`config.mk`:
```
export PLATFORM = ihp-sg13g2
export DESIGN_NAME = dtc_vote_accum_flat
export DESIGN_NICKNAME = d
export VERILOG_FILES = /design/src/rtl/dtc_vote_accum_if.sv /design/src/rtl/dtc_vote_accum.sv /design/src/flat_wrapper.sv
export SDC_FILE = /design/constraint.sdc
export NUM_CORES = 1
export LEC_CHECK = 0
export BUFFER_PORTS_ARGS = -buffer_cell sg13g2_buf_2
export CORE_MARGIN = 22
export CORE_UTILIZATION = 30
export DETAILED_ROUTE_END_ITERATION = 12
export PLACE_DENSITY_LB_ADDON = 0.15
export SLEW_MARGIN = 15
export SYNTH_ARGS = -nofsm -noshare
export SYNTH_HDL_FRONTEND = slang
export SYNTH_SLANG_ARGS = --single-unit
```
`constraint.sdc`:
```
create_clock -name clk -period 2 [get_ports clk]
set_input_delay 0.1 -clock clk [delete_from_list [all_inputs] [get_ports clk]]
set_output_delay 0.1 -clock clk [all_outputs]
set_load 0.02 [all_outputs]
```
`src/rtl/dtc_vote_accum_if.sv`:
```
// rtl/dtc_vote_accum_if.sv - sample input stream, flush and voted output stream of dtc_vote_accum
interface dtc_vote_accum_if #(
  parameter int WIDTH = 7
);
  logic             in_valid;
  logic             in_ready;
  logic [WIDTH-1:0] in_vec;
  logic             flush;
  logic             out_valid;
  logic             out_ready;
  logic [WIDTH-1:0] out_vec;

  modport master (
    output in_valid, in_vec, flush, out_ready,
    input  in_ready, out_valid, out_vec
  );

  modport slave (
    input  in_valid, in_vec, flush, out_ready,
    output in_ready, out_valid, out_vec
  );
endinterface

```
`src/rtl/dtc_vote_accum.sv`:
```
// rtl/dtc_vote_accum.sv - per-bit majority vote over a fixed window of classifier samples
module dtc_vote_accum #(
  parameter int WIDTH  = 7,
  parameter int CNT_W  = 8,
  parameter int WINDOW = 16,
  parameter int THRESH = 8
) (
  input logic              clk,
  input logic              rst_n,
  dtc_vote_accum_if.slave  bus
);

  typedef enum logic {ACCUM, HOLD} state_t;

  state_t           state;
  state_t           state_nxt;
  logic [CNT_W-1:0] cnt [WIDTH];
  logic [CNT_W-1:0] sample_cnt;
  logic [WIDTH-1:0] vote;
  logic [WIDTH-1:0] out_vec_q;
  logic             out_valid_q;
  logic             accept;
  logic             done;

  assign bus.in_ready  = (state == ACCUM) && rst_n;
  assign bus.out_valid = out_valid_q;
  assign bus.out_vec   = out_vec_q;

  assign accept = bus.in_valid && bus.in_ready;
  assign done   = accept && !bus.flush && (sample_cnt == CNT_W'(WINDOW - 1));

  // The vote includes the sample being accepted on the completing edge.
  always_comb begin
    vote = '0;
    for (int i = 0; i < WIDTH; i++) begin
      vote[i] = (cnt[i] + CNT_W'(bus.in_vec[i])) > CNT_W'(THRESH);
    end
  end

  always_ff @(posedge clk) begin
    if (!rst_n) state <= ACCUM;
    else        state <= state_nxt;
  end

  always_comb begin
    state_nxt = state;
    case (state)
      ACCUM:   if (done) state_nxt = HOLD;
      HOLD:    if (bus.out_ready) state_nxt = ACCUM;
      default: state_nxt = ACCUM;
    endcase
  end

  always_ff @(posedge clk) begin
    if (!rst_n) begin
      for (int i = 0; i < WIDTH; i++) cnt[i] <= '0;
      sample_cnt  <= '0;
      out_valid_q <= 1'b0;
      out_vec_q   <= '0;
    end else if (state == ACCUM) begin
      if (bus.flush) begin
        for (int i = 0; i < WIDTH; i++) cnt[i] <= '0;
        sample_cnt <= '0;
      end else if (accept) begin
        for (int i = 0; i < WIDTH; i++) cnt[i] <= cnt[i] + CNT_W'(bus.in_vec[i]);
        sample_cnt <= sample_cnt + 1'b1;
        if (done) begin
          out_vec_q   <= vote;
          out_valid_q <= 1'b1;
        end
      end
    end else if (bus.out_ready) begin
      // Flush is ignored while holding; only the output handshake releases the window.
      for (int i = 0; i < WIDTH; i++) cnt[i] <= '0;
      sample_cnt  <= '0;
      out_valid_q <= 1'b0;
    end
  end

endmodule

```
`src/flat_wrapper.sv`:
```
// flat-port wrapper written by rule: the top's interface ports become plain ports
module dtc_vote_accum_flat 
#(
  parameter int WIDTH  = 7,
  parameter int CNT_W  = 8,
  parameter int WINDOW = 16,
  parameter int THRESH = 8
)
  (clk, rst_n, bus_in_valid, bus_in_vec, bus_flush, bus_out_ready, bus_in_ready, bus_out_valid, bus_out_vec);
  dtc_vote_accum_if #(.WIDTH(WIDTH)) bus_i ();
  input logic clk;
  input logic rst_n;
  input wire logic [$bits(bus_i.in_valid)-1:0] bus_in_valid;
  input wire logic [$bits(bus_i.in_vec)-1:0] bus_in_vec;
  input wire logic [$bits(bus_i.flush)-1:0] bus_flush;
  input wire logic [$bits(bus_i.out_ready)-1:0] bus_out_ready;
  output wire logic [$bits(bus_i.in_ready)-1:0] bus_in_ready;
  output wire logic [$bits(bus_i.out_valid)-1:0] bus_out_valid;
  output wire logic [$bits(bus_i.out_vec)-1:0] bus_out_vec;
  assign bus_i.in_valid = bus_in_valid;
  assign bus_i.in_vec = bus_in_vec;
  assign bus_i.flush = bus_flush;
  assign bus_i.out_ready = bus_out_ready;
  assign bus_in_ready = bus_i.in_ready;
  assign bus_out_valid = bus_i.out_valid;
  assign bus_out_vec = bus_i.out_vec;
  dtc_vote_accum #(.WIDTH(WIDTH), .CNT_W(CNT_W), .WINDOW(WINDOW), .THRESH(THRESH)) u_core (.clk(clk), .rst_n(rst_n), .bus(bus_i));
endmodule
```
# After elaboration in Yosys (flattened, before gate mapping)
# Memory sizes are Yosys's and may differ from the RTL's.
# Index checks and enable logic that the tools add are counted.
# totals
ff_bits	17
mem_bits_rw	56
inputBits	12
word_cells	104
n_memories	1
# classes
n_addsub	8
n_lt_le_gt_ge	7
eq_ne	3
mux	47
bitwise	23
reduce_logical	11
# mem_list
memory	words	width	rd	rd_ports_with_merged_regs	wr	line_no	source
u_core.cnt	7	8	7	0	7	dtc_vote_accum.sv:17	logic [CNT_W-1:0] cnt [WIDTH];
# ops
cell	n
$mux 8	25
$add 8x1->8	7
$gt 8x4->1 const B	7
$mux 1	21
$or 1x1->1	21
$add 8x1->8 const B	1
$eq 8x4->1 const B	1
$reduce_and 4->1	2
$logic_and 1x1->1	4
$reduce_bool 2->1	2
$reduce_bool 3->1	1
$ne 2x1->1 const B	1
$ne 2x2->1 const B	1
$not 1->1	2
$pmux 1 s2	1
$reduce_and 2->1	1
$logic_not 1->1	1

# Longest topological paths before layout
# Gate-level depths: netlist of the first run.
# depth
ltp_word	10
mapped_depth	8

# Worst setup path before layout of the first run
# Ideal clock, no wire load.
# synth_path
path_type	register to register
start	register u_core.state
end	memory u_core.cnt[0][6]
setup_time_ns	0.125
arrival_time_ns	0.942
path_slack_ns	0.933
path_stages_with_launch	9
path_cell_list	dfrbpq_1 buf_8 nor2b_2 and2_1 buf_8 buf_16 nand3_1 or3_1 a21oi_2
# synth_lines
item	line_no	source
start, declared	dtc_vote_accum.sv:15	state_t state;
start signal, assigned	dtc_vote_accum.sv:42	else state <= state_nxt;
end, declared	dtc_vote_accum.sv:17	

# Final worst setup path of the first run
# layout_path
start	input port rst_n
end	register u_core.out_vec_q[6], in the netlist u_core.bus.out_vec[6]
# layout_via
elab_chain_cells	5
# layout_lines
item	line_no	source
start, declared	flat_wrapper.sv:12	input logic rst_n;
$logic_and 1x1->1	dtc_vote_accum.sv:25	assign bus.in_ready = (state == ACCUM) && rst_n;
$logic_and 1x1->1	dtc_vote_accum.sv:29	assign accept = bus.in_valid && bus.in_ready;
$logic_and 1x1->1 (2 in series)	dtc_vote_accum.sv:30	assign done = accept && !bus.flush && (sample_cnt == CNT_W'(WINDOW - 1));
$reduce_and 4->1 (no line)	-	
end signal, assigned	dtc_vote_accum.sv:68	out_vec_q <= vote;
end, declared	dtc_vote_accum.sv:20	logic [WIDTH-1:0] out_vec_q;
# Several ways; a longest one is shown, not always the timed one.
# A chain may end at the register's enable or synchronous reset.

==> results.yml, run 1 <==
status:
  run_status: "complete, but fails checks"
  violations: "fanout limit"
route:
  drt_iter0_drc: 190
  metal3_length_um: 6260
  metal4_length_um: 213
  dr.pass1.iters: 4
  ant_nets: 0
  wirelength_um: 13600
  num_vias: 3540
  drt-wirelength-per-cell_um: 22.8
  wl_metal2_um: 7130
  route.detailed.drc: 0
  via_per_inst: 5.92
worst_setup_path:
  cp_data_required_time_ns: 2.17
  cp-start-kind: "input pin"
  cp_data_arrival_time_ns: 1.69
  reg2regPathDepth: 6
  endpoint_kind: "flop"
  path_class: "in -> reg"
  slowest_stage: "dlygate4sd3_1"
  cp_common_cell: "a21oi_1"
  critical_path.top_delay_family: "simple AND/OR/NAND/NOR gates"
  critical_path_depth: 8
  cp_cell_sequence: "dlygate4sd3_1 -> buf_2 -> nor2b_2 -> and2_1 -> buf_1 -> nand3_1 -> a21oi_1 -> a21oi_1"
  path_max_fanout: 8
  slowest_delay_ns: 0.35
  crit_buf_inv: 3
power_and_ir_drop:
  power_density_nw_per_um2: 428
  vdd.ir_drop.worst_mv: 3.36
  power.total_w: 0.00384
  leakagePower_nw: 1060
die:
  die_area_um2: 41800
  chipHeight_um: 204
  die-width_um: 204
  taps: 0
  num_rows: 42
  initial_core_util_pct: 30.4
  ios: 21
  core-area_um2: 25400
cells_and_area:
  fin_area_um2: 8970
  antennaDiodeCount: 0
  syn_to_final_growth_pct: 16.2
  nets: 605
  n_fill_cell: 1657
  drive_gt1_share_pct: 8.86
worst_hold_path:
  hold_path.class: "in -> reg"
  hold_depth: 3
yosys:
  synth_common_cells: "73 x dfrbpq_1, 60 x o21ai_1, 54 x nor2_1"
  yosysTopAreaCell: "dfrbpq_1"
  yosysWarnings: 1
  postSynthAreaPerCell_um2: 15.7
  syn_area_um2: 7720
  yosys.area.top_type_share_pct: 46.3
  synth_flop_cell: "dfrbpq_1"
  synth_cells: 492
  synth_top_cells_by_area: "dfrbpq_1 46%, o21ai_1 7.1%, nor2_1 5.1%"
  yosysMostFrequentCell: "dfrbpq_1"
  ys_ff_latch: 73
  synth_cell_types: 38
  ys_seq_area_share_pct: 46.3
grt:
  grt_max_degree: 17
  antenna_found_initial: 0
  grt_pass1_wl_um: 21800
  grt_usage_pct: 4.57
  grt-ovfl-total: 0
  grt_pass1_vias: 3578
clock_tree:
  clock_path_buffers: 2
  cts_sinks: 73
  insertion_delay_ns: 0.30
  clock-root-buffer: "buf_8"
  cts_tree: "done"
  htreeDepth: 4
  clkTransAtPathRegs_ns: 0.03
  cts_made_buffers: 17
timing:
  period_share_pct: 75.8
  hold-worst-slack_ns: 0.0474
  finalHoldViolCount: 0
  rsz0062_at_grt: "false"
  setup_violations: 0
  clock.fmax_ghz: 0.659
  drv_slew: 0
  drv_fanout: 1
  tightest_slew_ns: 0.415
  clock_skew_ns: 0.00476
  finalWorstSetupSlack_ns: 0.483
  setup_tns_ns: 0
  max_slew_margin_pct: 83.5
  fin_crit_ns: 1.52
placement:
  placed_area_um2: 8120
  place_ws_ns: 0.538
  io_buffers: 20
  place.gp.congestion: 0.486
  dp_hpwl_um: 10100
run:
  cap_violations: 0
==> cell usage in the layout (no fill, tap or decap), drive strengths merged <==
cell         instances
a21o                 4
and4                 9
a22oi               19
or2                  2
nand2b               4
and3                 3
nor4                 7
xor2                16
nand3b               1
a21oi               40
or3                  6
nor3                18
nand3               27
buf                 64
dlygate4sd3          4
dfrbpq              73
or4                  4
nand4               13
a221oi               1
xnor2                7
nor2b               17
tiehi               73
inv                 22
nor2                58
and2                20
nand2               24
mux2                 2
o21ai               60
==> stage by stage <==
step	instances	util, %
floorplan	564	-
global placement	570	32.0
detailed placement	570	32.0
CTS	598	35.3
global route	598	35.3
finish	598	35.3
==> where the power goes <==
group / internal (W) / switching [W] / total [W]
Clock: 0.00121 / 0.000511 / 0.00172
Sequential: 0.00199 / 0.00000818 / 0.00200
Combinational: 0.0000409 / 0.0000794 / 0.000120
Total: 0.00324 / 0.000599 / 0.00384
==> registers in the layout, indices dropped and copies added, names as in the netlist <==
signal and count:
u_core.state 1, u_core.cnt 56, u_core.bus.out_valid 1, u_core.sample_cnt 8, u_core.bus.out_vec 7
==> worst reg2reg max path, stage by stage (launching register included) <==
cell and delay (ns):
dfrbpq_1 0.28, mux2_1 0.23, or2_1 0.21, nor2_2 0.18, buf_1 0.22, a21o_1 0.12, a21o_1 0.10
==> routing by layer <==
layer / up-vias / track usage, % / share of wire, %
Metal1: 1912 / - / -
Metal2: 1583 / 10.7 / 52
Metal3: 45 / 7.87 / 46
Metal4: 0 / 0 / 1.6
Metal5: - / 0 / 0
==> logic make-up after synthesis <==
kind of cell / synth area share [%]
buffers and inverters: 7.57
AOI/OAI and AO/OA: 15.4
xor gates and xnor gates: 4.33
and+or+nand+nor: 25.8
DFF: 46.3
other: 0.0941
muxes: 0.470
==> final timing paths <==
path	endpoint	slack, ns	startpoint
max reg2reg	u_core.cnt[5][3]	0.55	u_core.state
min reg2reg	u_core.cnt[4][7]	0.30	u_core.cnt[4][7]
min	u_core.cnt[3][1]	0.05	bus_in_vec[3]
max	u_core.bus.out_vec[6]	0.48	rst_n
==> cell type report <==
type	instances	area [um2]	area share, %
Clock buffer	17	749	8.36
Clock inverter	7	38.1	0.425
Inverter	15	83.5	0.931
Multi-Input combinational cell	362	3550	39.6
Sequential cell	73	3580	39.9
Tie cell	73	530	5.91
Timing Repair Buffer	51	443	4.94
==> timing repair <==
item	in CTS	in global routing
endpoints found under the hold margin	6	0
hold buffers	4	0
endpoints found under the setup margin	0	0
setup buffers	0	0
resized for setup	0	0
Power figures use the tool's default switching activity.
==> inputs of run 2 (changes only) <==
==> constraint.sdc (replaced) <==
create_clock -name clk -period 1.2 [get_ports clk]
set_input_delay 0.06 -clock clk [delete_from_list [all_inputs] [get_ports clk]]
set_output_delay 0.06 -clock clk [all_outputs]
set_load 0.02 [all_outputs]
==> results.yml, run 2 (synthesis gave the netlist of run 1 again) <==
worst_setup_path:
  cp_cell_sequence: "mux2_1 -> or2_1 -> nor2_2 -> buf_2 -> o21ai_1 -> o21ai_1"
  cp_data_required_time_ns: 1.36
  cp_common_cell: "o21ai_1"
  endpoint_kind: "flop"
  cp_data_arrival_time_ns: 1.28
  slowest_delay_ns: 0.22
  path_class: "reg -> reg"
  path_max_fanout: 6
  slowest_stage: "dfrbpq_1"
  cp-start-kind: "flop"
placement:
  place.gp.congestion: 0.485
  dp_cells: 593
  io_buffers: 20
  dp_hpwl_um: 10200
clock_tree:
  insertion_delay_ns: 0.30
  clock-root-buffer: "buf_8"
  cts_made_buffers: 17
  clkTransAtPathRegs_ns: 0.03
  htreeDepth: 4
  cts_sinks: 73
  clock_path_buffers: 2
  cts_tree: "done"
cells_and_area:
  final_cell_mix: "73 x dfrbpq_1, 73 x tiehi, 60 x o21ai_1"
  final_cell_count_no_fill: 624
  nets: 631
  top_register: "u_core.cnt"
  antennaDiodeCount: 0
  seq_area_um2: 3580
  drive_gt1_share_pct: 11.5
  n_fill_cell: 1671
  fin_util_pct: 36.5
  largest_reg_flops: 56
  syn_to_final_growth_pct: 19.9
  multi_input_area_um2: 3560
die:
  die-width_um: 204
  core-area_um2: 25400
  chipHeight_um: 204
  num_rows: 42
  taps: 0
  initial_core_util_pct: 30.4
  ios: 21
  die_area_um2: 41800
timing:
  max_slew_margin_pct: 90.5
  clock_skew_ns: 0.00963
  setup_violations: 0
  hold-worst-slack_ns: 0.0604
  setup_tns_ns: 0
  clock.fmax_ghz: 0.893
  drv_fanout: 1
  drv_slew: 0
  period_share_pct: 93.3
  tightest_slew_ns: 0.239
  fin_crit_ns: 1.12
  finalHoldViolCount: 0
route:
  metal4_length_um: 261
  ant_nets: 0
  wl_metal2_um: 7100
  drt_iter0_drc: 129
  dr.pass1.iters: 5
  route.detailed.drc: 0
  metal3_length_um: 6290
  wirelength_um: 13600
  via_per_inst: 5.73
  drt-wirelength-per-cell_um: 21.9
  num_vias: 3576
grt:
  grt-ovfl-total: 0
  grt_pass1_vias: 3652
  grt_max_degree: 17
  grt_usage_pct: 4.59
  grt_pass1_wl_um: 21800
  antenna_found_initial: 0
status:
  run_status: "complete, but fails checks"
  violations: "fanout limit"
power_and_ir_drop:
  leakagePower_nw: 1040
  power.total_w: 0.00643
  vdd.ir_drop.worst_mv: 7.01
  power_density_nw_per_um2: 695
run:
  cap_violations: 0
worst_hold_path:
  hold_path.class: "in -> reg"
[run 2: cell type report]
cell class / instances / share of cell area, %
timing repair buffer: 77 / 7.71
tie: 73 / 5.73
clock inverter: 7 / 0.412
multi-input combinational: 362 / 38.5
inverter: 15 / 0.902
sequential: 73 / 38.7
clock buffer: 17 / 8.10
[run 2: final timing paths]
path / cells past startpoint / startpoint / endpoint / slack (ns)
setup / recovery: 6 / u_core.state / u_core.cnt[4][0] / 0.08
hold / removal: 4 / bus_in_vec[1] / u_core.cnt[1][0] / 0.06
setup reg to reg: 6 / u_core.state / u_core.cnt[4][0] / 0.08
hold reg to reg: 2 / u_core.bus.out_valid / u_core.bus.out_valid / 0.30
[run 2: per-layer routing]
layer	vias up	share of wire, %	track usage, %
Metal5	-	0	0
Metal4	0	1.9	0.0532
Metal3	40	46	7.91
Metal2	1572	52	10.7
Metal1	1964	-	-
[run 2: power breakdown]
part	switching [W]	total, W	internal, W
Clock	0.000866	0.00288	0.00201
Combinational	0.000136	0.000219	0.0000824
Sequential	0.0000138	0.00333	0.00332
[run 2: through the flow]
stage / worst slack (ns) / instance area [um2]
floorplan: 0.133 / 8240
global placement: 0.0628 / 8350
detailed placement: 0.0680 / 8350
CTS: 0.0588 / 9200
global route: -0.00335 / 9250
finish: 0.0808 / 9250
[run 2: critical path, delay by kind of cell, from the launching register on]
kind | cells | cell delay [ns]
mux | 1 | 0.21
buf+inv | 1 | 0.15
flops | 1 | 0.22
compound gates | 2 | 0.12
simple gates | 2 | 0.28
[run 2: repair_timing]
| action | in CTS | in global routing |
|---|---|---|
| hold buffers | 4 | 0 |
| endpoints found under the setup margin | 0 | 10 |
| endpoints found under the hold margin | 4 | 0 |
| resized for setup | 0 | 3 |
| setup buffers | 0 | 3 |
==> inputs of run 3 (changes only) <==
--- a/config.mk
+++ b/config.mk
@@ -9,7 +9,7 @@
 export CORE_MARGIN = 22
 export CORE_UTILIZATION = 30
 export DETAILED_ROUTE_END_ITERATION = 12
-export PLACE_DENSITY_LB_ADDON = 0.15
+export SETUP_SLACK_MARGIN = 0.15
 export SLEW_MARGIN = 15
 export SYNTH_ARGS = -nofsm -noshare
 export SYNTH_HDL_FRONTEND = slang
==> results.yml, run 3 (synthesis gave the netlist of run 1 again) <==
timing:
  drv_fanout: 1
  hold-worst-slack_ns: 0.0667
  finalHoldViolCount: 0
  rsz0062_at_grt: "true"
  tightest_slew_ns: 0.298
  clock.fmax_ghz: 0.945
  setup_tns_ns: 0
  finalWorstSetupSlack_ns: 0.142
  drv_slew: 0
  fin_crit_ns: 1.06
  max_slew_margin_pct: 88.1
  period_share_pct: 88.2
  clock_skew_ns: 0.00374
  setup_violations: 0
worst_hold_path:
  hold_depth: 4
  hold_path.class: "in -> reg"
  worstHoldEndpoint: "u_core.bus.out_valid"
  min_from: "bus_out_ready"
cells_and_area:
  fin_area_um2: 9640
  syn_to_final_growth_pct: 24.9
  antennaDiodeCount: 0
  largest_reg_flops: 56
  drive_gt1_share_pct: 17.5
  top_register: "u_core.cnt"
  final_cell_mix: "73 x tiehi, 60 x o21ai_1, 54 x dfrbpq_1"
  nets: 660
  mostFrequentLayoutCell: "tiehi"
route:
  drt-wirelength-per-cell_um: 21.0
  route.detailed.drc: 0
  via_per_inst: 5.68
  ant_nets: 0
  wirelength_um: 13700
  dr.pass1.iters: 4
  drt_iter0_drc: 177
  num_vias: 3710
placement:
  io_buffers: 20
  dp_hpwl_um: 9790
  placed_area_um2: 8250
  place.gp.congestion: 0.479
  place_ws_ns: 0.00833
power_and_ir_drop:
  vdd.ir_drop.worst_mv: 7.73
  p_int_w: 0.00543
  leakagePower_nw: 1040
  combPwrFrac_pct: 3.7
  power.total_w: 0.00641
  power_frac_clock_pct: 44.3
  swShare_pct: 15.4
  power_density_nw_per_um2: 666
  seqPwrFrac_pct: 52.0
  switchingPower_w: 0.000985
clock_tree:
  cts_sinks: 73
  htreeDepth: 4
  clock_path_buffers: 2
  cts_made_buffers: 17
  cts_tree: "done"
  insertion_delay_ns: 0.29
  clkTransAtPathRegs_ns: 0.03
  clock-root-buffer: "buf_8"
grt:
  antenna_found_initial: 0
  grt-ovfl-total: 0
  grt_pass1_vias: 3563
  grt_usage_pct: 4.30
  grt_max_degree: 17
  grt_pass1_wl_um: 20900
worst_setup_path:
  cp_data_arrival_time_ns: 1.21
  path_max_fanout: 8
  reg2regPathDepth: 6
  endpoint_kind: "flop"
  reg2reg_to: "u_core.cnt[6][5]"
  rr_startpoint: "u_core.state"
  cp-start-kind: "flop"
  ff2ff_setup_slack_ns: 0.14
  path_class: "reg -> reg"
  cp_data_required_time_ns: 1.36
  startpoint: "u_core.state"
die:
  ios: 21
  chipHeight_um: 204
  taps: 0
  num_rows: 42
  die_area_um2: 41800
  initial_core_util_pct: 30.4
  core-area_um2: 25400
  die-width_um: 204
status:
  violations: "fanout limit"
  run_status: "complete, but fails checks"
run:
  cap_violations: 0
run 3: worst max-delay path by stage:
stage	to
after floorplan	u_core.cnt[0][6]
after global placement	u_core.bus.out_vec[0]
after detailed placement	u_core.sample_cnt[7]
after CTS	u_core.sample_cnt[7]
after global routing	u_core.bus.out_vec[0]
final	u_core.cnt[6][5]
run 3: worst max-delay path, stage by stage, from the launching register on:
cell      delay (ns)
dfrbpq_2        0.23
mux2_1          0.20
or2_1           0.15
nor2_2          0.11
buf_8           0.11
o21ai_1         0.07
o21ai_1         0.06
run 3: layer usage:
metal | wire length [um] | track usage [%] | vias to the layer above | part of all wire [%]
Metal5 | 0 | 0 | - | 0
Metal4 | 260 | 0 | 0 | 1.9
Metal3 | 5600 | 6.76 | 45 | 41
Metal2 | 7860 | 10.9 | 1648 | 57
Metal1 | - | - | 2017 | -
run 3: what timing repair did:
item / in CTS / in global routing
hold buffers: 5 / 0
setup endpoints to repair: 59 / 56
setup buffers: 10 / 31
endpoints found under the hold margin: 5 / 0
pin swaps: 7 / 37
resized for setup: 22 / 37
run 3: layout make-up:
type | count | area (um2)
tie | 73 | 530
multi-input combinational | 362 | 3590
clock buffer | 17 | 749
clock inverter | 7 | 38.1
fill | 1604 | 15700
timing repair buffer | 106 | 1030
sequential | 73 | 3610
inverter | 15 | 85.3
run 3: per-stage QoR:
step	std cells	util (%)
2_1_floorplan	564	-
3_3_place_gp	583	32.5
3_5_place_dp	583	32.5
4_1_cts	622	36.4
5_1_grt	653	38.0
6_report	653	38.0
run 3: power by group through the flow:
stage                     clock [W]  sequential (W)  combinational [W]
after floorplan                   0         0.00336           0.000157
after global placement            0         0.00336           0.000190
after detailed placement          0         0.00336           0.000195
after CTS                   0.00290         0.00334           0.000210
after global routing        0.00301         0.00334           0.000261
final                       0.00284         0.00334           0.000234
